### config.mk
export PLATFORM = asap7
export DESIGN_NAME = mau_queued_flat
export DESIGN_NICKNAME = d
export VERILOG_FILES = /design/src/rtl/mau_if.sv /design/src/rtl/mau_queued.sv /design/src/flat_wrapper.sv
export SDC_FILE = /design/constraint.sdc
export NUM_CORES = 1
export LEC_CHECK = 0
export ABC_AREA = 1
export BUFFER_PORTS_ARGS = -buffer_cell BUFx4_ASAP7_75t_R
export CORE_AREA = 1 1 10 10.2
export CORNER = BC
export CTS_CLUSTER_DIAMETER = 25
export DETAILED_ROUTE_END_ITERATION = 16
export DIE_AREA = 0 0 11 11.2
export HOLD_SLACK_MARGIN = 2.0
export PLACE_DENSITY = 0.88
export SLEW_MARGIN = 20
export SYNTH_ARGS = -nofsm -noshare
export SYNTH_HDL_FRONTEND = slang
export SYNTH_SLANG_ARGS = --single-unit
### constraint.sdc
# times in ps, capacitances in fF
create_clock -name cpu_clk -period 280 [get_ports cpu_clk]
set_clock_uncertainty 5 [all_clocks]
set_input_delay 42 -clock cpu_clk [delete_from_list [all_inputs] [get_ports cpu_clk]]
set_output_delay 42 -clock cpu_clk [all_outputs]
set_load 0.5 [all_outputs]
### src/rtl/mau_if.sv
// mau_if: request, memory-beat and writeback signals of the memory access unit.
interface mau_if #(
    parameter int DATA_W = 8,
    parameter int OUT_W  = 16,
    parameter int DST_W  = 4,
    parameter int DEPTH  = 4
);
    logic                       req_valid;
    logic                       req_ready;
    logic [DST_W-1:0]           req_dst;
    logic                       req_wide;
    logic                       req_signed;
    logic [DATA_W-1:0]          data_in;
    logic                       mem_res;
    logic                       mem_ready;
    logic                       out_valid;
    logic                       out_ready;
    logic [OUT_W-1:0]           out;
    logic [DST_W-1:0]           o_dst;
    logic [$clog2(DEPTH+1)-1:0] pending_cnt;
    logic                       err_unexpected;
    modport slave (
        input  req_valid, req_dst, req_wide, req_signed, data_in, mem_res, out_ready,
        output req_ready, mem_ready, out_valid, out, o_dst, pending_cnt, err_unexpected
    );
    modport master (
        output req_valid, req_dst, req_wide, req_signed, data_in, mem_res, out_ready,
        input  req_ready, mem_ready, out_valid, out, o_dst, pending_cnt, err_unexpected
    );
endinterface

### src/rtl/mau_queued.sv
// mau_queued: in-order load queue, beat assembly and writeback.
// Define MAU_SIGN_EXT_EN to sign-extend narrow loads flagged req_signed.
module mau_queued #(
    parameter int DATA_W = 8,
    parameter int OUT_W  = 16,
    parameter int DST_W  = 4,
    parameter int DEPTH  = 4
) (
    input logic  cpu_clk,
    input logic  cpu_rst,
    mau_if.slave m
);
    localparam int BEATS = OUT_W / DATA_W;
    localparam int BW    = $clog2(BEATS);
    localparam int PW    = $clog2(DEPTH);
    localparam int CW    = $clog2(DEPTH + 1);
    localparam logic [0:0] S_WAIT = 1'b0;
    localparam logic [0:0] S_ASM  = 1'b1;
    localparam logic [BW-1:0] LAST = BW'(BEATS - 1);

    logic [DST_W-1:0]        q_dst [DEPTH];
    logic [DEPTH-1:0]        q_wide;
    logic [PW-1:0]           wr_ptr, rd_ptr;
    logic [CW-1:0]           cnt, cnt_nxt;
    logic [0:0]              state;
    logic [BW-1:0]           bcnt;
    logic [OUT_W-DATA_W-1:0] lanes;
    logic                    h_wide, h_sgn, is_final, push, beat, done;
    logic [OUT_W-1:0]        res;

    assign push     = m.req_valid && m.req_ready;
    assign h_wide   = q_wide[rd_ptr];
    assign is_final = !h_wide || (state == S_ASM && bcnt == LAST);
    // Only the completing beat needs a free writeback slot; earlier beats keep flowing.
    assign m.mem_ready   = cpu_rst && cnt != '0 && (!m.out_valid || m.out_ready || !is_final);
    assign beat          = m.mem_res && m.mem_ready;
    assign done          = beat && is_final;
    assign cnt_nxt       = cnt + CW'(push) - CW'(done);
    assign m.pending_cnt = cnt;

`ifdef MAU_SIGN_EXT_EN
    logic [DEPTH-1:0] q_sgn;
    assign h_sgn = q_sgn[rd_ptr];
    always_ff @(posedge cpu_clk)
        if (push) q_sgn[wr_ptr] <= m.req_signed;
`else
    logic unused_sgn;
    assign unused_sgn = m.req_signed;
    assign h_sgn      = 1'b0;
`endif

    // The final lane comes straight from the bus; earlier lanes were captured in order.
    assign res = h_wide ? {m.data_in, lanes}
                        : {{(OUT_W-DATA_W){h_sgn && m.data_in[DATA_W-1]}}, m.data_in};

    always_ff @(posedge cpu_clk)
        if (push) begin
            q_dst[wr_ptr]  <= m.req_dst;
            q_wide[wr_ptr] <= m.req_wide;
        end

    always_ff @(posedge cpu_clk) begin
        if (!cpu_rst) begin
            wr_ptr           <= '0;
            rd_ptr           <= '0;
            cnt              <= '0;
            m.req_ready      <= 1'b0;
            state            <= S_WAIT;
            bcnt             <= '0;
            lanes            <= '0;
            m.out_valid      <= 1'b0;
            m.out            <= '0;
            m.o_dst          <= '0;
            m.err_unexpected <= 1'b0;
        end else begin
            wr_ptr      <= wr_ptr + PW'(push);
            rd_ptr      <= rd_ptr + PW'(done);
            cnt         <= cnt_nxt;
            m.req_ready <= cnt_nxt != CW'(DEPTH);
            if (m.mem_res && !m.mem_ready) m.err_unexpected <= 1'b1;
            if (beat && !done) begin
                for (int i = 0; i < BEATS - 1; i++)
                    if (bcnt == BW'(i)) lanes[i*DATA_W +: DATA_W] <= m.data_in;
                bcnt  <= bcnt + BW'(1);
                state <= S_ASM;
            end
            if (done) begin
                bcnt        <= '0;
                state       <= S_WAIT;
                m.out       <= res;
                m.o_dst     <= q_dst[rd_ptr];
                m.out_valid <= 1'b1;
            end else if (m.out_ready) begin
                m.out_valid <= 1'b0;
            end
        end
    end
endmodule

### src/flat_wrapper.sv
// flat-port wrapper written by rule: the top's interface ports become plain ports
module mau_queued_flat 
#(
    parameter int DATA_W = 8,
    parameter int OUT_W  = 16,
    parameter int DST_W  = 4,
    parameter int DEPTH  = 4
)
  (cpu_clk, cpu_rst, m_req_valid, m_req_dst, m_req_wide, m_req_signed, m_data_in, m_mem_res, m_out_ready, m_req_ready, m_mem_ready, m_out_valid, m_out, m_o_dst, m_pending_cnt, m_err_unexpected);
  mau_if #(.DATA_W(DATA_W), .OUT_W(OUT_W), .DST_W(DST_W), .DEPTH(DEPTH)) m_i ();
  input logic cpu_clk;
  input logic cpu_rst;
  input wire logic [$bits(m_i.req_valid)-1:0] m_req_valid;
  input wire logic [$bits(m_i.req_dst)-1:0] m_req_dst;
  input wire logic [$bits(m_i.req_wide)-1:0] m_req_wide;
  input wire logic [$bits(m_i.req_signed)-1:0] m_req_signed;
  input wire logic [$bits(m_i.data_in)-1:0] m_data_in;
  input wire logic [$bits(m_i.mem_res)-1:0] m_mem_res;
  input wire logic [$bits(m_i.out_ready)-1:0] m_out_ready;
  output wire logic [$bits(m_i.req_ready)-1:0] m_req_ready;
  output wire logic [$bits(m_i.mem_ready)-1:0] m_mem_ready;
  output wire logic [$bits(m_i.out_valid)-1:0] m_out_valid;
  output wire logic [$bits(m_i.out)-1:0] m_out;
  output wire logic [$bits(m_i.o_dst)-1:0] m_o_dst;
  output wire logic [$bits(m_i.pending_cnt)-1:0] m_pending_cnt;
  output wire logic [$bits(m_i.err_unexpected)-1:0] m_err_unexpected;
  assign m_i.req_valid = m_req_valid;
  assign m_i.req_dst = m_req_dst;
  assign m_i.req_wide = m_req_wide;
  assign m_i.req_signed = m_req_signed;
  assign m_i.data_in = m_data_in;
  assign m_i.mem_res = m_mem_res;
  assign m_i.out_ready = m_out_ready;
  assign m_req_ready = m_i.req_ready;
  assign m_mem_ready = m_i.mem_ready;
  assign m_out_valid = m_i.out_valid;
  assign m_out = m_i.out;
  assign m_o_dst = m_i.o_dst;
  assign m_pending_cnt = m_i.pending_cnt;
  assign m_err_unexpected = m_i.err_unexpected;
  mau_queued #(.DATA_W(DATA_W), .OUT_W(OUT_W), .DST_W(DST_W), .DEPTH(DEPTH)) u_core (.cpu_clk(cpu_clk), .cpu_rst(cpu_rst), .m(m_i));
endmodule
==> results of run 1 <==
## how the worst max path moves through the flow
stage,start,endpoint,cells past startpoint
floorplan,u_core.rd_ptr[0],u_core.m.req_ready,14
CTS,u_core.rd_ptr[0],u_core.m.req_ready,12
finish,u_core.rd_ptr[0],u_core.m.req_ready,12
global placement,u_core.rd_ptr[0],u_core.m.req_ready,12
detailed placement,u_core.rd_ptr[0],u_core.m.req_ready,12
global route,u_core.rd_ptr[0],u_core.m.req_ready,10
## cell usage after synthesis
master / count / area (sq um)
AO21x1: 22 / 1.92
AND3x1: 12 / 1.05
INVx3: 1 / 0.0729
AND4x1: 1 / 0.102
NOR2x1: 19 / 1.66
AOI21x1: 16 / 1.87
BUFx12f: 2 / 0.525
FAx1: 1 / 0.204
OAI21x1: 12 / 1.40
AND2x2: 9 / 0.787
INVx1: 57 / 2.49
XOR2x2: 2 / 0.321
INVx2: 2 / 0.117
NAND2x1: 48 / 4.20
BUFx3: 1 / 0.0875
AND2x4: 1 / 0.146
OR2x2: 1 / 0.0875
NAND2x2: 2 / 0.292
OR3x2: 1 / 0.102
BUFx2: 10 / 0.729
AO32x1: 4 / 0.467
XNOR2x2: 1 / 0.160
NOR2x2: 1 / 0.146
OA21x2: 39 / 3.98
INVx4: 1 / 0.0875
DFFHQNx1: 60 / 17.5
## sequential cells by signal, summed over array words and instances, names as in the netlist
name / cells
u_core.m.out: 16
u_core.m.err_unexpected: 1
u_core.q_wide: 4
u_core.q_dst: 16
u_core.bcnt: 1
u_core.m.out_valid: 1
u_core.wr_ptr: 2
u_core.lanes: 8
u_core.m.o_dst: 4
u_core.m.req_ready: 1
u_core.m.pending_cnt: 3
u_core.state: 1
u_core.rd_ptr: 2
## cell type report
class / instances / area [sq um] / area share
Tap cell: 66 / 1.92 / 0.0404
Multi-Input combinational cell: 192 / 18.9 / 0.396
Clock buffer: 16 / 1.46 / 0.0306
Inverter: 61 / 2.77 / 0.0581
Timing Repair Buffer: 51 / 5.10 / 0.107
Sequential cell: 60 / 17.5 / 0.367
## cell families (layout without fill, tap and decap cells)
kind of cell / count (synthesis) / after routing / synth area share
AOI/OAI and AO/OA: 93 / 93 / 0.238
xor gates and xnor gates: 3 / 3 / 0.0119
adders and majority gates: 1 / 1 / 0.00504
buffers and inverters: 74 / 128 / 0.102
DFF: 60 / 60 / 0.432
and+or+nand+nor: 95 / 95 / 0.212
## power by group
| group | total (mW) | switching (mW) | internal [mW] |
|---|---|---|---|
| combinational | 0.439 | 0.206 | 0.234 |
| sequential | 0.524 | 0.0567 | 0.468 |
| clock | 0.217 | 0.112 | 0.105 |
| total | 1.18 | 0.375 | 0.807 |
## critical path, delay by kind of cell (launching register included)
kind	cells	cell delay, ps
flip-flops	1	56
AND/OR/NAND/NOR	3	65
AO/OA/AOI/OAI	5	69
buffers and inverters	2	15
adder cells (fa/ha/maj)	1	21
XOR/XNOR	1	28
## per-layer routing
layer  vias up  wire length, microns  GRT usage
M1        1119                     -          -
M2        1373                   249      0.148
M3         121                   311      0.136
M4          36                    60     0.0279
M5           0                    30     0.0292
M6           0                     0          0
M7           -                     0          0
## per-stage QoR
stage	power, mW	instance area [sq um]	utilization
final	1.18	47.7	0.597
after global routing	1.22	47.7	0.597
after CTS	1.19	47.7	0.597
after detailed placement	0.980	46.2	0.578
after global placement	0.974	46.2	0.578
after floorplan	0.903	40.6	-
## layout by cell type, fill, tap and decap left out, drive strengths merged
cell and n:
AO32 4, XNOR2 1, OA21 39, INV 61, AOI21 16, NAND2 50
XOR2 2, FA 1, AND4 1, OAI21 12, AND2 10, OR2 1
OR3 1, DFFHQN 60, AO21 22, AND3 12, BUF 67, NOR2 20
==> impl_metrics.env, run 1 <==
export IMPL_fin_tns_setup_ps=0
export IMPL_nFillCells=415
export IMPL_setup_viol=0
export IMPL_status="finished, final reports clean"
export IMPL_dpl_worst_slack_ps=10.4
export IMPL_fin_crit_ps=268
export IMPL_cts_max_level=3
export IMPL_vias=2649
export IMPL_globalplace_congestion=0.536
export IMPL_cp_start_kind="flop"
export IMPL_die_h_microns=11.2
export IMPL_hold_depth=3
export IMPL_drt_pass1_iterations=4
export IMPL_fin_crit_sh=0.959
export IMPL_dp_hpwl_microns=486
export IMPL_synthCells=326
export IMPL_end_kind="flop"
export IMPL_hp_start="m_data_in[3]"
export IMPL_antenna_cells=0
export IMPL_grt_max_degree=25
export IMPL_max_stage_delay_ps=56
export IMPL_avgRoutedWirePerCell_microns=1.46
export IMPL_hold_path_end="u_core.lanes[3]"
export IMPL_synth_seq_cells=60
export IMPL_cts_tree="built"
export IMPL_syn2layout_area_growth_pct=17.7
export IMPL_clock_latency_ps=44
export IMPL_cpMaxStageDelayCell="DFFHQNx2"
export IMPL_fp_row_count=33
export IMPL_ir_worst_vdd_mv=5.68
export IMPL_wl_microns=651
export IMPL_numCtsBuffers=9
export IMPL_drive_gt1_frac=0.339
export IMPL_worst_slack_ps=11.6
export IMPL_track_usage=0.0697
export IMPL_via_per_inst=5.94
export IMPL_min_path_type="input pin to flop"
export IMPL_core_area_sq_um=79.9
export IMPL_critPathKind="flop to flop"
export IMPL_synth_seq_area_share=0.432
export IMPL_finalHoldViolCount=0
export IMPL_power_density_nw_per_um2=24800
export IMPL_syn_cell_area_sq_um=40.5
export IMPL_dp_cells=430
export IMPL_synth_distinct_cells=26
export IMPL_die_area_sq_um=123
export IMPL_cp_max_fo=5
export IMPL_holdBufCountCts=0
export IMPL_rr_endpoint="u_core.m.req_ready"
export IMPL_drv_cap=0
export IMPL_grt_pass1_wl_mm=1.11
export IMPL_r2r_start="u_core.rd_ptr[0]"
export IMPL_path_cells="NAND2x1 > AOI21x1 > OAI21x1 > AND4x1 > INVx2 > NAND2x1 > AOI21x1 > FAx1 > XNOR2x2 > INVx1 > AO21x1 > OAI21x1"
export IMPL_final_cells=446
export IMPL_grt_pass1_vias=2692
export IMPL_slew_headroom=0.712
export IMPL_cts_buffer_depth=2
export IMPL_postCtsSetupRepairBufs=0
export IMPL_final_antenna_net_count=0
export IMPL_start_util=0.507
export IMPL_cts_sinks=60
export IMPL_max_freq_mhz=3730
export IMPL_whs_ps=11.8
export IMPL_tightest_slew_ps=92.2
export IMPL_cts_root_buf="BUFx2"
export IMPL_reg2reg_slack_ps=12
export IMPL_ys_warn_count=1
export IMPL_reg2regPathDepth=12
export IMPL_die_x_microns=11
export IMPL_arrival_ps=300
export IMPL_grt_overflow=0
export IMPL_io_buffers=44
export IMPL_syn_nets=346
export IMPL_path_clk_slew_ps=22
export IMPL_drc_errors=0
export IMPL_rsz0062_at_grt="false"
export IMPL_cts_resized=0
export IMPL_cellLeakagePower_nw=30.2
export IMPL_synth_area_per_cell_sq_um=0.124
export IMPL_drt_iter0_markers=30
export IMPL_crit_required_ps=312
export IMPL_slew_violations=0
export IMPL_io_pins=46
export IMPL_nets=395
No activity file was read; power rests on OpenSTA's default activity.
==> inputs of run 2 (changes only) <==
Settings changed: CORE_AREA 1 1 10 10.2 to 1 1 9.9 10.1, CTS_BUF_LIST set to BUFx2_ASAP7_75t_R, DIE_AREA 0 0 11 11.2 to 0 0 10.9 11.1, PLACE_DENSITY 0.88 to 0.9.
==> impl_metrics.env, run 2 (synthesized netlist as in run 1, its figures left out) <==
export IMPL_start_util=0.513
export IMPL_io_buffers=44
export IMPL_cts_sinks=60
export IMPL_numCtsBuffers=9
export IMPL_max_freq_mhz=3670
export IMPL_finalHoldViolCount=0
export IMPL_die_h_microns=11.1
export IMPL_setup_viol=0
export IMPL_final_common_cell="DFFHQNx1"
export IMPL_pwr_share_comb=0.390
export IMPL_internal_power_mw=0.754
export IMPL_ir_worst_vdd_mv=5.86
export IMPL_grt_pass1_vias=2683
export IMPL_grt_overflow=0
export IMPL_fin_tns_setup_ps=0
export IMPL_final_util=0.598
export IMPL_drc_errors=0
export IMPL_final_antenna_net_count=0
export IMPL_vias=2704
export IMPL_fin_crit_sh=0.973
export IMPL_die_x_microns=10.9
export IMPL_routed_wl_m4_microns=52
export IMPL_dp_hpwl_microns=496
export IMPL_grt_pass1_wl_mm=1.14
export IMPL_end_kind="flop"
export IMPL_avgRoutedWirePerCell_microns=1.49
export IMPL_nets=395
export IMPL_fin_crit_ps=272
export IMPL_syn2layout_area_growth_pct=16.5
export IMPL_globalplace_congestion=0.543
export IMPL_clock_latency_ps=44
export IMPL_crit_start="u_core.rd_ptr[0]"
export IMPL_arrival_ps=301
export IMPL_postCtsSetupRepairBufs=0
export IMPL_antenna_cells=0
export IMPL_drive_gt1_frac=0.339
export IMPL_min_path_type="input pin to flop"
export IMPL_status="finished, final reports clean"
export IMPL_crit_required_ps=309
export IMPL_nFillCells=406
export IMPL_reg2regPathDepth=12
export IMPL_pwr_share_seq=0.464
export IMPL_reg_top3="u_core.m.out: 16 flops, u_core.q_dst: 16 flops, u_core.lanes: 8 flops"
export IMPL_drt_pass1_iterations=3
export IMPL_die_area_sq_um=121
export IMPL_tightest_slew_ps=91.7
export IMPL_slew_violations=0
export IMPL_fp_row_count=33
export IMPL_grt_max_degree=25
export IMPL_wl_m3_microns=326
export IMPL_cts_root_buf="BUFx2"
export IMPL_drv_cap=0
export IMPL_rsz0062_at_grt="false"
export IMPL_cp_start_kind="flop"
export IMPL_via_per_inst=6.09
export IMPL_cellLeakagePower_nw=29.8
export IMPL_critPathKind="flop to flop"
export IMPL_final_cells=444
export IMPL_cts_tree="built"
export IMPL_core_area_sq_um=78.9
export IMPL_swShare=0.334
export IMPL_m2Wirelength_microns=254
export IMPL_slew_headroom=0.714
export IMPL_holdBufCountCts=0
export IMPL_power_density_nw_per_um2=24000
export IMPL_r2r_start="u_core.rd_ptr[0]"
export IMPL_drt_iter0_markers=25
export IMPL_switching_power_mw=0.379
export IMPL_cts_max_level=3
export IMPL_final_cell_mix="DFFHQNx1, INVx1, NAND2x1"
export IMPL_cp_max_fo=5
export IMPL_track_usage=0.0720
export IMPL_io_pins=46
export IMPL_dp_cells=430
export IMPL_hp_start="m_data_in[3]"
export IMPL_cts_buffer_depth=2
export IMPL_clkPwrFrac=0.146
export IMPL_path_clk_slew_ps=22
export IMPL_reg2reg_slack_ps=8
export IMPL_hold_depth=3
export IMPL_wl_microns=662
run 2: changes by cell type in the layout (fill, tap and decap cells not counted), sizes merged:
cell  change
BUF       -6
INV       +4
run 2: timing repair:
action                     CTS  global route
hold endpoints to repair     0             0
gates resized for setup      0             1
setup endpoints to repair    0             1
run 2: layout make-up:
| cell class | count | area [sq um] | area share |
|---|---|---|---|
| clock buffers | 10 | 0.729 | 0.0154 |
| multi-input cells | 192 | 18.9 | 0.401 |
| inverters | 61 | 2.77 | 0.0587 |
| clock inverters | 4 | 0.248 | 0.00525 |
| well taps | 66 | 1.92 | 0.0408 |
| flip-flops and latches | 60 | 17.5 | 0.371 |
| repair buffers | 51 | 5.10 | 0.108 |
run 2: layer usage:
metal / GRT usage / vias up / part of all wire
M7: 0 / - / 0
M4: 0.0273 / 38 / 0.079
M3: 0.146 / 121 / 0.49
M2: 0.150 / 1428 / 0.38
M5: 0.0278 / 0 / 0.042
M1: - / 1117 / -
M6: 0 / 0 / 0
run 2: power groups by stage:
stage	sequential, mW	clock, mW	combinational (mW)
floorplan	0.535	0	0.368
global placement	0.538	0	0.435
detailed placement	0.540	0	0.442
CTS	0.526	0.165	0.444
global route	0.530	0.176	0.463
finish	0.525	0.165	0.442
run 2: final timing paths:
check	end
max	u_core.m.req_ready
min reg2reg	u_core.m.out[5]
min	u_core.lanes[3]
max reg2reg	u_core.m.req_ready
run 2: through the flow:
stage	total power [mW]	hold slack [ps]	instance area (sq um)	worst slack [ps]
6_report	1.13	11.9	47.2	7.62
3_5_place_dp	0.982	31.5	46.2	5.05
3_3_place_gp	0.973	31.2	46.2	14.0
2_1_floorplan	0.903	30.1	40.6	0.0732
5_1_grt	1.17	9.00	47.2	0.677
4_1_cts	1.14	11.4	47.2	5.41
run 2: critical path: stages, from the launching register on:
cell and delay, ps:
DFFHQNx2 56, NAND2x1 18, AOI21x1 13, OAI21x1 16
AND4x2 36, INVx2 8, NAND2x1 10, AOI21x1 18
FAx1 24, XNOR2x2 28, INVx1 7, AO21x1 18
OAI21x1 7
